<file path="src/rtl/pll_seq_pkg.sv">
// Shared types and defaults for the PLL power-up / recovery sequencer.
package pll_seq_pkg;

  typedef enum logic [2:0] {
    PLL_RST,
    WAIT_LOCK,
    STABLE,
    RUN,
    FAULT
  } state_e;

  localparam int unsigned DEF_RESET_CYCLES  = 24;
  localparam int unsigned DEF_LOCK_TIMEOUT  = 2400;
  localparam int unsigned DEF_STABLE_CYCLES = 240;
  localparam int unsigned DEF_MAX_RETRIES   = 3;

  function automatic int unsigned max3(input int unsigned a,
                                       input int unsigned b,
                                       input int unsigned c);
    int unsigned m;
    m = (a > b) ? a : b;
    return (m > c) ? m : c;
  endfunction

  // One spare bit above clog2 so the largest load value always fits.
  function automatic int unsigned cnt_width(input int unsigned max_val);
    return $clog2(max_val) + 1;
  endfunction

endpackage

</file>
<file path="src/rtl/sync2.sv">
// Generic two-flop synchronizer with asynchronous active-low reset to zero.
module sync2 #(
  parameter int unsigned WIDTH = 1
) (
  input  logic             clk,
  input  logic             rst_n,
  input  logic [WIDTH-1:0] d,
  output logic [WIDTH-1:0] q
);

  logic [WIDTH-1:0] meta_q, meta_d;
  logic [WIDTH-1:0] sync_q, sync_d;

  always_comb begin
    meta_d = d;
    sync_d = meta_q;
  end

  always_ff @(posedge clk or negedge rst_n) begin
    if (!rst_n) begin
      meta_q <= '0;
      sync_q <= '0;
    end else begin
      meta_q <= meta_d;
      sync_q <= sync_d;
    end
  end

  assign q = sync_q;

endmodule

</file>
<file path="src/rtl/pll_reset_seq.sv">
// PLL reset / lock-qualification sequencer on the free-running reference clock,
// with bounded retries and a sticky fault state.
module pll_reset_seq
  import pll_seq_pkg::*;
#(
  parameter int unsigned RESET_CYCLES  = DEF_RESET_CYCLES,
  parameter int unsigned LOCK_TIMEOUT  = DEF_LOCK_TIMEOUT,
  parameter int unsigned STABLE_CYCLES = DEF_STABLE_CYCLES,
  parameter int unsigned MAX_RETRIES   = DEF_MAX_RETRIES
) (
  input  logic       clock,
  input  logic       reset_n,
  input  logic       pll_locked,
  input  logic       restart,
  output logic       pll_resetb,
  output logic       sys_reset_n,
  output logic       ready,
  output logic       fault,
  output logic [3:0] retry_count
);

  localparam int unsigned CW = cnt_width(max3(RESET_CYCLES, LOCK_TIMEOUT, STABLE_CYCLES));

  localparam logic [CW-1:0] RST_LOAD  = CW'(RESET_CYCLES - 1);
  localparam logic [CW-1:0] TMO_LOAD  = CW'(LOCK_TIMEOUT - 1);
  localparam logic [CW-1:0] STB_LOAD  = CW'(STABLE_CYCLES - 1);
  localparam logic [3:0]    RETRY_MAX = 4'(MAX_RETRIES);

  logic lock_s;

  sync2 #(.WIDTH(1)) u_lock_sync (
    .clk   (clock),
    .rst_n (reset_n),
    .d     (pll_locked),
    .q     (lock_s)
  );

  state_e        state_q, state_d;
  logic [CW-1:0] cnt_q, cnt_d;
  logic [CW-1:0] tmo_q, tmo_d;
  logic [3:0]    retry_q, retry_d;
  logic          pll_resetb_q, pll_resetb_d;
  logic          sys_reset_n_q, sys_reset_n_d;
  logic          ready_q, ready_d;
  logic          fault_q, fault_d;
  logic          retry_req;
  logic          entry;

  always_comb begin
    state_d   = state_q;
    cnt_d     = cnt_q;
    tmo_d     = tmo_q;
    retry_d   = retry_q;
    retry_req = 1'b0;

    if (cnt_q != '0) begin
      cnt_d = cnt_q - CW'(1);
    end

    // The lock timeout keeps running through STABLE so a bouncing lock
    // cannot stretch the window granted after pll_resetb rises.
    if ((state_q == WAIT_LOCK || state_q == STABLE) && tmo_q != '0) begin
      tmo_d = tmo_q - CW'(1);
    end

    case (state_q)
      PLL_RST: begin
        if (cnt_q == '0) state_d = WAIT_LOCK;
      end
      WAIT_LOCK: begin
        if (lock_s)              state_d   = STABLE;
        else if (tmo_q == '0)    retry_req = 1'b1;
      end
      STABLE: begin
        if (!lock_s) begin
          state_d = WAIT_LOCK;
        end else if (cnt_q == '0) begin
          state_d = RUN;
          retry_d = '0;
        end
      end
      RUN: begin
        if (!lock_s) retry_req = 1'b1;
      end
      FAULT: begin
        state_d = FAULT;
      end
      default: begin
        state_d = PLL_RST;
      end
    endcase

    if (retry_req) begin
      if (retry_q < RETRY_MAX) begin
        retry_d = retry_q + 4'd1;
        state_d = PLL_RST;
      end else begin
        state_d = FAULT;
      end
    end

    if (restart) begin
      retry_d = '0;
      state_d = PLL_RST;
    end

    // A restart while already in PLL_RST still counts as a fresh entry.
    entry = (state_d != state_q) || restart;
    if (entry) begin
      case (state_d)
        PLL_RST:   cnt_d = RST_LOAD;
        WAIT_LOCK: cnt_d = TMO_LOAD;
        STABLE:    cnt_d = STB_LOAD;
        default:   cnt_d = '0;
      endcase
    end

    if (state_q == PLL_RST && state_d == WAIT_LOCK) begin
      tmo_d = TMO_LOAD;
    end

    pll_resetb_d  = (state_d == WAIT_LOCK) || (state_d == STABLE) || (state_d == RUN);
    sys_reset_n_d = (state_d == RUN);
    ready_d       = (state_d == RUN);
    fault_d       = (state_d == FAULT);
  end

  always_ff @(posedge clock or negedge reset_n) begin
    if (!reset_n) begin
      state_q       <= PLL_RST;
      cnt_q         <= RST_LOAD;
      tmo_q         <= '0;
      retry_q       <= '0;
      pll_resetb_q  <= 1'b0;
      sys_reset_n_q <= 1'b0;
      ready_q       <= 1'b0;
      fault_q       <= 1'b0;
    end else begin
      state_q       <= state_d;
      cnt_q         <= cnt_d;
      tmo_q         <= tmo_d;
      retry_q       <= retry_d;
      pll_resetb_q  <= pll_resetb_d;
      sys_reset_n_q <= sys_reset_n_d;
      ready_q       <= ready_d;
      fault_q       <= fault_d;
    end
  end

  assign pll_resetb  = pll_resetb_q;
  assign sys_reset_n = sys_reset_n_q;
  assign ready       = ready_q;
  assign fault       = fault_q;
  assign retry_count = retry_q;

endmodule

</file>
<file path="config.mk">
export PLATFORM = asap7
export DESIGN_NAME = pll_reset_seq
export DESIGN_NICKNAME = d
export VERILOG_FILES = /design/src/rtl/pll_seq_pkg.sv /design/src/rtl/sync2.sv /design/src/rtl/pll_reset_seq.sv
export SDC_FILE = /design/constraint.sdc
export NUM_CORES = 1
export LEC_CHECK = 0
export BUFFER_PORTS_ARGS = -buffer_cell BUFx2_ASAP7_75t_R
export CAP_MARGIN = 30
export CORE_MARGIN = 1.5
export CORE_UTILIZATION = 60
export CORNER = TC
export CTS_CLUSTER_DIAMETER = 8
export DETAILED_ROUTE_END_ITERATION = 12
export PLACE_DENSITY = 0.78
export SLEW_MARGIN = 20
export SYNTH_ARGS = -nofsm -noshare
export SYNTH_HDL_FRONTEND = slang
export SYNTH_SLANG_ARGS = --single-unit
</file>
<file path="constraint.sdc">
# times in ps, capacitances in fF
create_clock -name clock -period 390 [get_ports clock]
set_clock_uncertainty 5 [all_clocks]
set_input_delay 0 -clock clock [delete_from_list [all_inputs] [get_ports clock]]
set_output_delay 0 -clock clock [all_outputs]
set_load 5 [all_outputs]
</file>
<file path="asap7_excerpts/config.mk">
# From asap7/config.mk (excerpt)
# The design's config.mk overrides what is set with ?=.
export DONT_USE_CELLS          = *x1p*_ASAP7* *xp*_ASAP7*
export DONT_USE_CELLS          += SDF* ICG*
export IO_PLACER_H             ?= M4
export IO_PLACER_V             ?= M5
export MIN_ROUTING_LAYER       ?= M2
export MIN_CLK_ROUTING_LAYER   ?= M4
export MAX_ROUTING_LAYER       ?= M7
</file>
<file path="asap7_excerpts/tech.lef">
# From asap7/lef/asap7_tech_1x_201209.lef (excerpt)
LAYER M1
  TYPE ROUTING ;
  DIRECTION VERTICAL ;
  PITCH 0.036 ;
  WIDTH 0.018 ;
END M1
LAYER M2
  TYPE ROUTING ;
  DIRECTION HORIZONTAL ;
  WIDTH 0.018 ;
  PITCH 0.045 0.036 ;
END M2
LAYER M3
  TYPE ROUTING ;
  DIRECTION VERTICAL ;
  PITCH 0.036 ;
  WIDTH 0.018 ;
END M3
LAYER M4
  TYPE ROUTING ;
  DIRECTION HORIZONTAL ;
  PITCH 0.048 ;
  WIDTH 0.024 ;
END M4
LAYER M5
  TYPE ROUTING ;
  DIRECTION VERTICAL ;
  PITCH 0.048 ;
  WIDTH 0.024 ;
END M5
LAYER M6
  TYPE ROUTING ;
  DIRECTION HORIZONTAL ;
  PITCH 0.064 ;
  WIDTH 0.032 ;
END M6
LAYER M7
  TYPE ROUTING ;
  DIRECTION VERTICAL ;
  PITCH 0.064 ;
  WIDTH 0.032 ;
  TYPE ROUTING ;
  DIRECTION VERTICAL ;
END M7
# From asap7/lef/asap7sc7p5t_28_R_1x_220121a.lef (excerpt)
SITE asap7sc7p5t
  CLASS CORE ;
  SIZE 0.054 BY 0.270 ;
END asap7sc7p5t
</file>
<file path="asap7_excerpts/setRC.tcl">
# From asap7/setRC.tcl (excerpt)
# kohm/um and fF/um, for estimates until the routed wires are extracted.
set_layer_rc -layer M2 -resistance 4.62311E-02 -capacitance 1.84542E-01
set_layer_rc -layer M3 -resistance 3.63251E-02 -capacitance 1.53955E-01
set_layer_rc -layer M4 -resistance 2.03083E-02 -capacitance 1.89434E-01
set_layer_rc -layer M5 -resistance 1.93005E-02 -capacitance 1.71593E-01
set_layer_rc -layer M6 -resistance 1.18619E-02 -capacitance 1.76146E-01
set_layer_rc -layer M7 -resistance 1.25311E-02 -capacitance 1.47030E-01
set_wire_rc -signal -resistance 3.23151E-02 -capacitance 1.73323E-01
set_wire_rc -clock -resistance 5.13971E-02 -capacitance 1.44549E-01
</file>
<file path="asap7_excerpts/cells.lib">
/* Excerpt of the cell library that the flow read, with its values unchanged. Cells: for some kinds
   of gate, the type with the most instances after synthesis of the first run. It also covers part
   of the worst setup path after layout of the first run. Delay tables are given for some arcs of
   that path, cut to the rows and columns near its slews and loads. All files have the units and
   conditions of the first. Other cells, attributes and tables are omitted. */
/* asap7/lib/NLDM/asap7sc7p5t_AO_RVT_TT_nldm_211120.lib.gz */
library (asap7sc7p5t_AO_RVT_TT_nldm_211120) {
  delay_model : table_lookup;
  capacitive_load_unit (1,ff);
  leakage_power_unit : "1pW";
  time_unit : "1ps";
  voltage_unit : "1V";
  input_threshold_pct_fall : 50;
  input_threshold_pct_rise : 50;
  nom_temperature : 25;
  nom_voltage : 0.7;
  output_threshold_pct_fall : 50;
  output_threshold_pct_rise : 50;
  slew_lower_threshold_pct_fall : 10;
  slew_lower_threshold_pct_rise : 10;
  slew_upper_threshold_pct_fall : 90;
  slew_upper_threshold_pct_rise : 90;
  operating_conditions (PVT_0P7V_25C) {
    process : 1;
    temperature : 25;
    voltage : 0.7;
  }
  lu_table_template (delay_template_7x7_x1) {
    variable_1 : input_net_transition;
    variable_2 : total_output_net_capacitance;
  }
  cell (AO21x2_ASAP7_75t_R) {
    area : 0.10206;
    pin (Y) {
      direction : output;
      function : "(A1 * A2) + (B)";
      timing () {
        related_pin : "A2";
        timing_sense : positive_unate;
        timing_type : combinational;
        cell_fall (delay_template_7x7_x1) {
          index_1 ("10, 20");
          index_2 ("2.88, 5.76, 11.52");
          values ( \
            "28.4278, 34.1788, 44.0796", \
            "31.4617, 37.1796, 47.2686" \
          );
        }
      }
    }
    pin (A1) {
      direction : input;
      capacitance : 0.556339;
    }
    pin (A2) {
      direction : input;
      capacitance : 0.5718;
    }
    pin (B) {
      direction : input;
      capacitance : 0.572446;
    }
  }
}
/* asap7/lib/NLDM/asap7sc7p5t_INVBUF_RVT_TT_nldm_220122.lib.gz */
library (asap7sc7p5t_INVBUF_RVT_TT_nldm_211120) {
  lu_table_template (delay_template_7x7_x1) {
    variable_1 : input_net_transition;
    variable_2 : total_output_net_capacitance;
  }
  cell (INVx1_ASAP7_75t_R) {
    area : 0.04374;
    leakage_power () {
      value : 51.1588;
    }
    pin (Y) {
      direction : output;
      function : "!A";
    }
    pin (A) {
      direction : input;
      capacitance : 0.619928;
    }
  }
  cell (INVx4_ASAP7_75t_R) {
    area : 0.08748;
    pin (Y) {
      direction : output;
      function : "!A";
      timing () {
        related_pin : "A";
        timing_sense : negative_unate;
        timing_type : combinational;
        cell_rise (delay_template_7x7_x1) {
          index_1 ("20, 40");
          index_2 ("5.76, 11.52, 23.04");
          values ( \
            "14.9496, 20.9625, 32.5006", \
            "20.2065, 28.0286, 40.0879" \
          );
        }
      }
    }
    pin (A) {
      direction : input;
      capacitance : 2.33645;
    }
  }
}
/* asap7/lib/NLDM/asap7sc7p5t_SEQ_RVT_TT_nldm_220123.lib */
library (asap7sc7p5t_SEQ_RVT_TT_nldm_220123) {
  lu_table_template (delay_template_7x7) {
    variable_1 : input_net_transition;
    variable_2 : total_output_net_capacitance;
  }
  cell (DFFASRHQNx1_ASAP7_75t_R) {
    area : 0.37908;
    leakage_power () {
      value : 288.555;
    }
    pin (QN) {
      direction : output;
      function : "IQN";
      timing () {
        related_pin : "CLK";
        timing_sense : non_unate;
        timing_type : rising_edge;
        cell_rise (delay_template_7x7) {
          index_1 ("20, 40, 80");
          index_2 ("1.44, 2.88, 5.76");
          values ( \
            "61.5683, 70.0939, 84.197", \
            "67.1315, 75.668, 89.7751", \
            "75.034, 83.5705, 97.6775" \
          );
        }
      }
    }
    pin (CLK) {
      direction : input;
      capacitance : 0.462899;
    }
    pin (D) {
      direction : input;
      capacitance : 0.561679;
    }
    pin (RESETN) {
      direction : input;
      capacitance : 0.73979;
    }
    pin (SETN) {
      direction : input;
      capacitance : 1.07945;
    }
    ff (IQN,IQNN) {
      clear : "!SETN";
      clocked_on : "CLK";
      next_state : "!D";
      preset : "!RESETN";
    }
  }
}
/* asap7/lib/NLDM/asap7sc7p5t_SIMPLE_RVT_TT_nldm_211120.lib.gz */
library (asap7sc7p5t_SIMPLE_RVT_TT_nldm_211120) {
  lu_table_template (delay_template_7x7_x1) {
    variable_1 : input_net_transition;
    variable_2 : total_output_net_capacitance;
  }
  cell (AND3x1_ASAP7_75t_R) {
    area : 0.08748;
    leakage_power () {
      value : 100.76;
    }
    pin (Y) {
      direction : output;
      function : "(A * B * C)";
    }
    pin (A) {
      direction : input;
      capacitance : 0.589755;
    }
    pin (B) {
      direction : input;
      capacitance : 0.553015;
    }
    pin (C) {
      direction : input;
      capacitance : 0.55229;
    }
  }
  cell (AND4x2_ASAP7_75t_R) {
    area : 0.11664;
    pin (Y) {
      direction : output;
      function : "(A * B * C * D)";
      timing () {
        related_pin : "A";
        timing_sense : positive_unate;
        timing_type : combinational;
        cell_rise (delay_template_7x7_x1) {
          index_1 ("20, 40, 80, 160");
          index_2 ("1.44, 2.88, 5.76");
          values ( \
            "36.3414, 41.0881, 48.7521", \
            "42.2259, 46.9299, 54.574", \
            "51.1728, 55.9796, 63.7898", \
            "64.2386, 69.2081, 76.9927" \
          );
        }
      }
    }
    pin (A) {
      direction : input;
      capacitance : 0.594102;
    }
    pin (B) {
      direction : input;
      capacitance : 0.551155;
    }
    pin (C) {
      direction : input;
      capacitance : 0.548683;
    }
    pin (D) {
      direction : input;
      capacitance : 0.565816;
    }
  }
  cell (NAND3x1_ASAP7_75t_R) {
    area : 0.16038;
    pin (Y) {
      direction : output;
      function : "(!A) + (!B) + (!C)";
      timing () {
        related_pin : "B";
        timing_sense : negative_unate;
        timing_type : combinational;
        cell_fall (delay_template_7x7_x1) {
          index_1 ("20, 40");
          index_2 ("0.72, 1.44");
          values ( \
            "11.6902, 14.0938", \
            "14.3025, 17.3081" \
          );
        }
      }
    }
    pin (A) {
      direction : input;
      capacitance : 1.29358;
    }
    pin (B) {
      direction : input;
      capacitance : 1.26033;
    }
    pin (C) {
      direction : input;
      capacitance : 1.208;
    }
  }
  cell (OR2x6_ASAP7_75t_R) {
    area : 0.17496;
    pin (Y) {
      direction : output;
      function : "(A) + (B)";
      timing () {
        related_pin : "A";
        timing_sense : positive_unate;
        timing_type : combinational;
        cell_rise (delay_template_7x7_x1) {
          index_1 ("40, 80");
          index_2 ("2.88, 5.76");
          values ( \
            "30.6168, 33.3015", \
            "39.1408, 42.0123" \
          );
        }
      }
    }
    pin (A) {
      direction : input;
      capacitance : 1.01676;
    }
    pin (B) {
      direction : input;
      capacitance : 1.00292;
    }
  }
  cell (XNOR2x2_ASAP7_75t_R) {
    area : 0.16038;
    leakage_power () {
      value : 236.537;
    }
    pin (Y) {
      direction : output;
      function : "(A * B) + (!A * !B)";
    }
    pin (A) {
      direction : input;
      capacitance : 0.972655;
    }
    pin (B) {
      direction : input;
      capacitance : 0.940348;
    }
  }
}
</file>
### Cells and area after synthesis of the first run, for the excerpt's cell types

Instances and area
* DFFASRHQNx1: number 37, total area 14.026 µm²
* XNOR2x2: number 19, total area 3.047 µm²
* INVx1: number 15, total area 0.656 µm²
* AND3x1: number 14, total area 1.225 µm²
* OR2x6: number 5, total area 0.875 µm²
* AND4x2: number 4, total area 0.467 µm²
* NAND3x1: number 3, total area 0.481 µm²
* AO21x2: number 1, total area 0.102 µm²
* INVx4: number 1, total area 0.087 µm²
* types not in the excerpt (32): number 94, total area 11.372 µm²
* all cells: number 193, total area 32.338 µm²

### Slew, load and delay along the final worst setup path of the first run

With extracted wires. A load is pins plus wire; the timer also models wire resistance, so a delay can differ from the table's value at that load.

* kind: register to register
* launch clock arrival: 51.8 ps

Arc by arc
* DFFASRHQNx1: timing arc CLK to QN, edges rise to rise, input wire delay 0.0 ps, input slew 34.1 ps, fanout 5, output load 4.16 fF, arc delay 80.2 ps
* AND4x2: timing arc A to Y, edges rise to rise, input wire delay 0.2 ps, input slew 51.7 ps, fanout 4, output load 3.69 fF, arc delay 51.5 ps
* AND5x2: timing arc E to Y, edges rise to rise, input wire delay 0.6 ps, input slew 28.0 ps, fanout 5, output load 5.07 fF, arc delay 52.1 ps
* NAND3x1: timing arc B to Y, edges rise to fall, input wire delay 0.5 ps, input slew 33.0 ps, fanout 1, output load 0.67 fF, arc delay 13.2 ps
* AO21x2: timing arc A2 to Y, edges fall to fall, input wire delay 0.0 ps, input slew 13.0 ps, fanout 4, output load 4.69 fF, arc delay 32.8 ps
* INVx4: timing arc A to Y, edges fall to rise, input wire delay 0.3 ps, input slew 23.1 ps, fanout 13, output load 10.64 fF, arc delay 20.6 ps
* AND3x4: timing arc C to Y, edges rise to rise, input wire delay 1.1 ps, input slew 29.7 ps, fanout 13, output load 18.44 fF, arc delay 49.3 ps
* OR2x6: timing arc A to Y, edges rise to rise, input wire delay 4.9 ps, input slew 55.1 ps, fanout 1, output load 0.73 fF, arc delay 31.8 ps

* data arrival time: 391.1 ps
* required time: 420.5 ps
* slack: 29.4 ps

==> out/qor.yml, run 1 <==
status: "complete, no violations"
finalHoldViolCount: 0
grt_pass1_vias: 1747
die_x_um: 10.34
drc_errors: 0
slew_violations: 0
ff2ff_path_depth: 7
path_max_fanout: 13
timing.max_slew.rel_slack: 0.5563
hp-class: "in2reg"
worstPathRequired_ps: 421
nets: 258
insertion_delay_ps: 53
cts_buffers: 5
drt_iter0_drc: 70
grtUsageTotal: 0.05763
yosys_warnings: 1
grt-ovfl-total: 0
r2r_setup_slack_ps: 29
period_minus_slack_ps: 360.6
cts_tree: "done"
cts.sinks: 37
r2r_start: "cnt_q[0]"
maxCapViolCount: 0
drive_above_1_share: 0.4314
hp-start: "pll_locked"
num_vias: 1943
rsz0062_at_grt: "false"
avgSynthCellArea_um2: 0.1676
crit_chain: "AND4x2 -> AND5x2 -> NAND3x1 -> AO21x2 -> INVx4 -> AND3x4 -> OR2x6"
final_cell_mix: "DFFASRHQNx1 (37), TIEHIx1 (37), BUFx2 (29), XNOR2x2 (19), INVx1 (15)"
ctsHoldBuffers: 13
swShare: 0.3004
slowest_stage: "DFFASRHQNx1"
yosysUniqueCellTypes: 41
htreeDepth: 2
syn-cell-area_um2: 32.34
post-dp-hpwl_um: 350.9
cp.arrival_ps: 391
ioPinCount: 12
n_antenna_cell: 0
wl_per_cell_um: 1.547
place_congestion: 0.5487
io_buffers: 11
grt_first_pass_wirelength_um: 816
min_period_over_period: 0.9246
clock-root-buffer: "BUFx2"
path_clk_slew_ps: 34
finish.utilization: 0.7256
synthArstFlopShare: 1.000
fmax_mhz: 2773
wirelength_um: 475
finalSetupViolCount: 0
clk_path_buf_depth: 2
grt_max_degree: 34
initial_core_util: 0.6319
fillers: 269
pwr-share-clk: 0.255
rows: 26
synth_ff_type: "DFFASRHQNx1"
instances_no_fill: 307
hold_end: "u_lock_sync.meta_q"
die_area_um2: 106.9
die_h_um: 10.34
post-cts-setup-buffers: 0
seq_power_share: 0.459
synthCells: 193
area_growth_pct: 14.83
startpoint_type: "flip-flop"
ir_drop_uv: 1671
synth-seq-cells: 37
p_sw_uw: 89.51
core_area_um2: 51.18
p_int_uw: 208.4
cts.repair.resized: 0
worstSetupPathType: "reg2reg"
max_stage_delay_ps: 80
pwr-share-comb: 0.285
dp_cells: 286
whs_path_depth: 5
tightest_slew_ps: 142.0
power.leakage_uw: 0.02687
setup_tns_ps: 0
seq_area_frac_synth: 0.4337
ant_nets: 0
worstSetupEndpointType: "flip-flop"
r2r-end: "tmo_q[4]"
cellPowerDensity_nw_per_um2: 8024
first_pass_iters: 2
avgViaCountPerCell: 6.329
[logic make-up after synthesis]
family,synth area share
compound gates,0.1082
xor+xnor,0.1195
fa+ha+maj,0.004058
buf+inv,0.05996
flops,0.4337
other cells,0.001353
simple gates,0.2732
[state kept, by name, indices dropped and copies added, names as in the netlist]
register	flops
cnt_q	13
fault	1
pll_resetb	1
ready	1
retry_count	4
state_q	2
tmo_q	13
u_lock_sync.meta_q	1
u_lock_sync.q	1
[power by group through the flow]
stage          Sequential, µW  Combinational [µW]  Clock (µW)
2_1_floorplan             137                75.4           0
3_3_place_gp              139                81.9           0
3_5_place_dp              139                83.1           0
4_1_cts                   137                85.2        77.3
5_1_grt                   139                89.0        80.1
6_report                  137                85.0        76.1
[per-layer routing]
layer	global-route usage	vias to the layer above	part of all wire	wire length (µm)
M7	0	-	0	0
M6	0	0	0	0
M5	0.01500	0	0.017	8
M4	0.01897	10	0.095	45
M3	0.1060	108	0.49	234
M2	0.1417	1079	0.39	186
M1	-	746	-	-
[layout make-up]
cell class,instances,area (µm²),area share
tie cells,37,1.618,0.04358
multi-input cells,130,16.33,0.4397
repair buffers,26,1.925,0.05183
clock buffers,8,0.9185,0.02473
well taps,52,1.516,0.04083
inverters,17,0.8019,0.02159
flip-flops and latches,37,14.03,0.3777
[cells in the mapped netlist (3+ instances only)]
cell | instances | area share
AND2x2 | 10 | 0.027
AND4x1 | 7 | 0.022
XNOR2x2 | 19 | 0.094
NAND3x1 | 3 | 0.015
OA211x2 | 3 | 0.011
OR2x6 | 5 | 0.027
OR2x2 | 5 | 0.014
AND4x2 | 4 | 0.014
AND3x1 | 14 | 0.038
AOI21x1 | 3 | 0.011
AO22x2 | 3 | 0.014
OA21x2 | 4 | 0.013
NOR2x1 | 9 | 0.024
AO32x1 | 3 | 0.011
XOR2x2 | 4 | 0.020
INVx1 | 15 | 0.020
NAND2x1 | 9 | 0.024
NOR2x2 | 4 | 0.018
DFFASRHQNx1 | 37 | 0.43
[through the flow]
| stage | hold WS, ps | power, µW | setup slack (ps) | area (µm²) |
|---|---|---|---|---|
| finish | 5.524 | 298.0 | 29.39 | 37.14 |
| global route | 2.883 | 307.8 | 23.04 | 37.14 |
| CTS | 2.424 | 299.2 | 35.93 | 37.14 |
| detailed placement | 0.5153 | 222.3 | 43.52 | 35.27 |
| global placement | 0.4628 | 221.1 | 47.57 | 35.27 |
| floorplan | -31.67 | 212.8 | 66.01 | 33.91 |
[worst max-delay path, delay by kind of cell, from the launching register on]
kind	cells	cell delay, ps
simple gates	5	198
flops	1	80
compound gates	1	33
buf+inv	1	21
[worst max path at each step]
stage	from	slack, ps	endpoint	cells past startpoint
2_1_floorplan	cnt_q[0]	66	tmo_q[4]	8
3_3_place_gp	cnt_q[0]	48	tmo_q[3]	7
3_5_place_dp	cnt_q[0]	44	tmo_q[3]	7
4_1_cts	cnt_q[0]	36	tmo_q[4]	7
6_report	cnt_q[0]	29	tmo_q[4]	7
5_1_grt	cnt_q[0]	23	tmo_q[4]	7
Power figures use the tool's default switching activity.
==> run 2: changes to the inputs <==
clock period = 400 ps   (was 390 ps; I/O delays follow)
==> run 2 against run 1 <==
Compared with the run above:
- final area is 1.1% lower
- critical path depth stayed put
- first-iteration DRC count is 16% lower
- register-to-register slack better by 9.6 ps
- total power is 8.8% lower
- die area stayed put
- maximum frequency is 0.12% lower
- wire length is 2.3% higher
- final cell count is 0.65% lower
- via count is 1.7% higher
- setup slack better by 9.6 ps
- sequential cell count stayed put
==> out/qor.yml, run 2 (same netlist as run 1, synthesis figures left out) <==
cp_top_family: "simple AND/OR/NAND/NOR gates"
cp.buffers_inverters: 1
ant_nets: 0
grt_first_pass_wirelength_um: 836
grt-ovfl-total: 0
area_growth_pct: 13.62
wl_m3_um: 245
avgViaCountPerCell: 6.482
cts.sinks: 37
period_minus_slack_ps: 361.1
post-dp-hpwl_um: 352.6
fin_ws_ps: 38.95
fmax_mhz: 2770
timing.max_slew.rel_slack: 0.5627
setup_tns_ps: 0
cts_tree: "done"
min_period_over_period: 0.9026
wl_per_cell_um: 1.593
nets: 257
grtUsageTotal: 0.05815
die_h_um: 10.34
io_buffers: 11
rows: 26
cellPowerDensity_nw_per_um2: 7397
cts.repair.resized: 0
hp-class: "in2reg"
num_vias: 1977
wl_m4_um: 40
grt_pass1_vias: 1778
power.leakage_uw: 0.02627
maxCapViolCount: 0
grt_max_degree: 34
clk_path_buf_depth: 2
wirelength_um: 486
startpoint_type: "flip-flop"
drive_above_1_share: 0.4269
path_max_fanout: 13
clock-root-buffer: "BUFx2"
cp.arrival_ps: 391
worstSetupEndpointType: "flip-flop"
status: "complete, no violations"
core_area_um2: 51.18
ir_drop_uv: 2112
worstSetupPathType: "reg2reg"
worstPathRequired_ps: 430
drt_iter0_drc: 59
rsz0062_at_grt: "false"
slew_violations: 0
cts_buffers: 5
crit_chain: "AND4x2 -> AND5x2 -> NAND3x1 -> AO21x2 -> INVx4 -> AND3x4 -> OR2x6"
finalSetupViolCount: 0
n_antenna_cell: 0
slowest_stage: "DFFASRHQNx1"
place_congestion: 0.5472
drc_errors: 0
finalHoldViolCount: 0
wl_m2_um: 192
htreeDepth: 2
finish.utilization: 0.7179
final_cell_mix: "DFFASRHQNx1 (37), TIEHIx1 (37), BUFx2 (30), XNOR2x2 (19), INVx1 (15)"
preCtsSetupSlack_ps: 51.92
max_stage_delay_ps: 81
insertion_delay_ps: 52
ctsHoldBuffers: 13
die_area_um2: 106.9
ioPinCount: 12
initial_core_util: 0.6319
first_pass_iters: 2
die_x_um: 10.34
tightest_slew_ps: 140.0
path_clk_slew_ps: 33
post-cts-setup-buffers: 0
-- run 2: cell types whose count changed in the layout (fill, tap and decap cells not counted), sizes merged --
cell | previous run | this run
BUF | 34 | 32
-- run 2: routing by layer --
layer | track usage | vias to the layer above | share of wire
M4 | 0.01860 | 9 | 0.082
M1 | - | 742 | -
M6 | 0 | 0 | 0
M7 | 0 | - | 0
M3 | 0.1111 | 114 | 0.50
M2 | 0.1409 | 1112 | 0.40
M5 | 0.01231 | 0 | 0.014
-- run 2: stage by stage --
| step | instance area, µm² | hold slack [ps] | cells | total power (µW) |
|---|---|---|---|---|
| 2_1_floorplan | 33.91 | -31.67 | 229 | 207.4 |
| 3_3_place_gp | 35.18 | 0.4556 | 285 | 214.2 |
| 3_5_place_dp | 35.18 | 0.5153 | 285 | 215.4 |
| 4_1_cts | 36.74 | 6.455 | 305 | 272.4 |
| 5_1_grt | 36.74 | 6.221 | 305 | 279.8 |
| 6_report | 36.74 | 8.342 | 305 | 271.8 |
-- run 2: final cells by class --
class	instances	area, µm²
inverters	17	0.8019
flip-flops and latches	37	14.03
multi-input cells	130	16.33
clock buffers	7	0.6124
well taps	52	1.516
fillers	269	14.43
repair buffers	25	1.837
tie cells	37	1.618
-- run 2: report_power, final --
group          internal (µW)  switching (µW)  leakage [µW]  total, µW
Sequential               110            24.8       0.00604        135
Clock                   23.6            33.0      0.000648       56.5
Combinational           52.3            28.1        0.0196       80.4
Total                    186            85.8        0.0263        272
-- run 2: path summary, 6_finish.rpt --
| path | startpoint | end | slack [ps] | cells past startpoint |
|---|---|---|---|---|
| max | cnt_q[0] | tmo_q[6] | 39 | 7 |
| min | pll_locked | u_lock_sync.meta_q | 8 | 5 |
| max reg2reg | cnt_q[0] | tmo_q[6] | 39 | 7 |
| min reg2reg | u_lock_sync.meta_q | u_lock_sync.q | 41 | 1 |
| max in group asynchronous | reset_n | fault | 311 | 6 |
| min in group asynchronous | reset_n | cnt_q[1] | 14 | 6 |
-- run 2: tightest hold or removal path, cell delays in order --
cell   delay [ps]
BUFx2          15
BUFx2          17
BUFx2          17
BUFx2          17
BUFx2          17
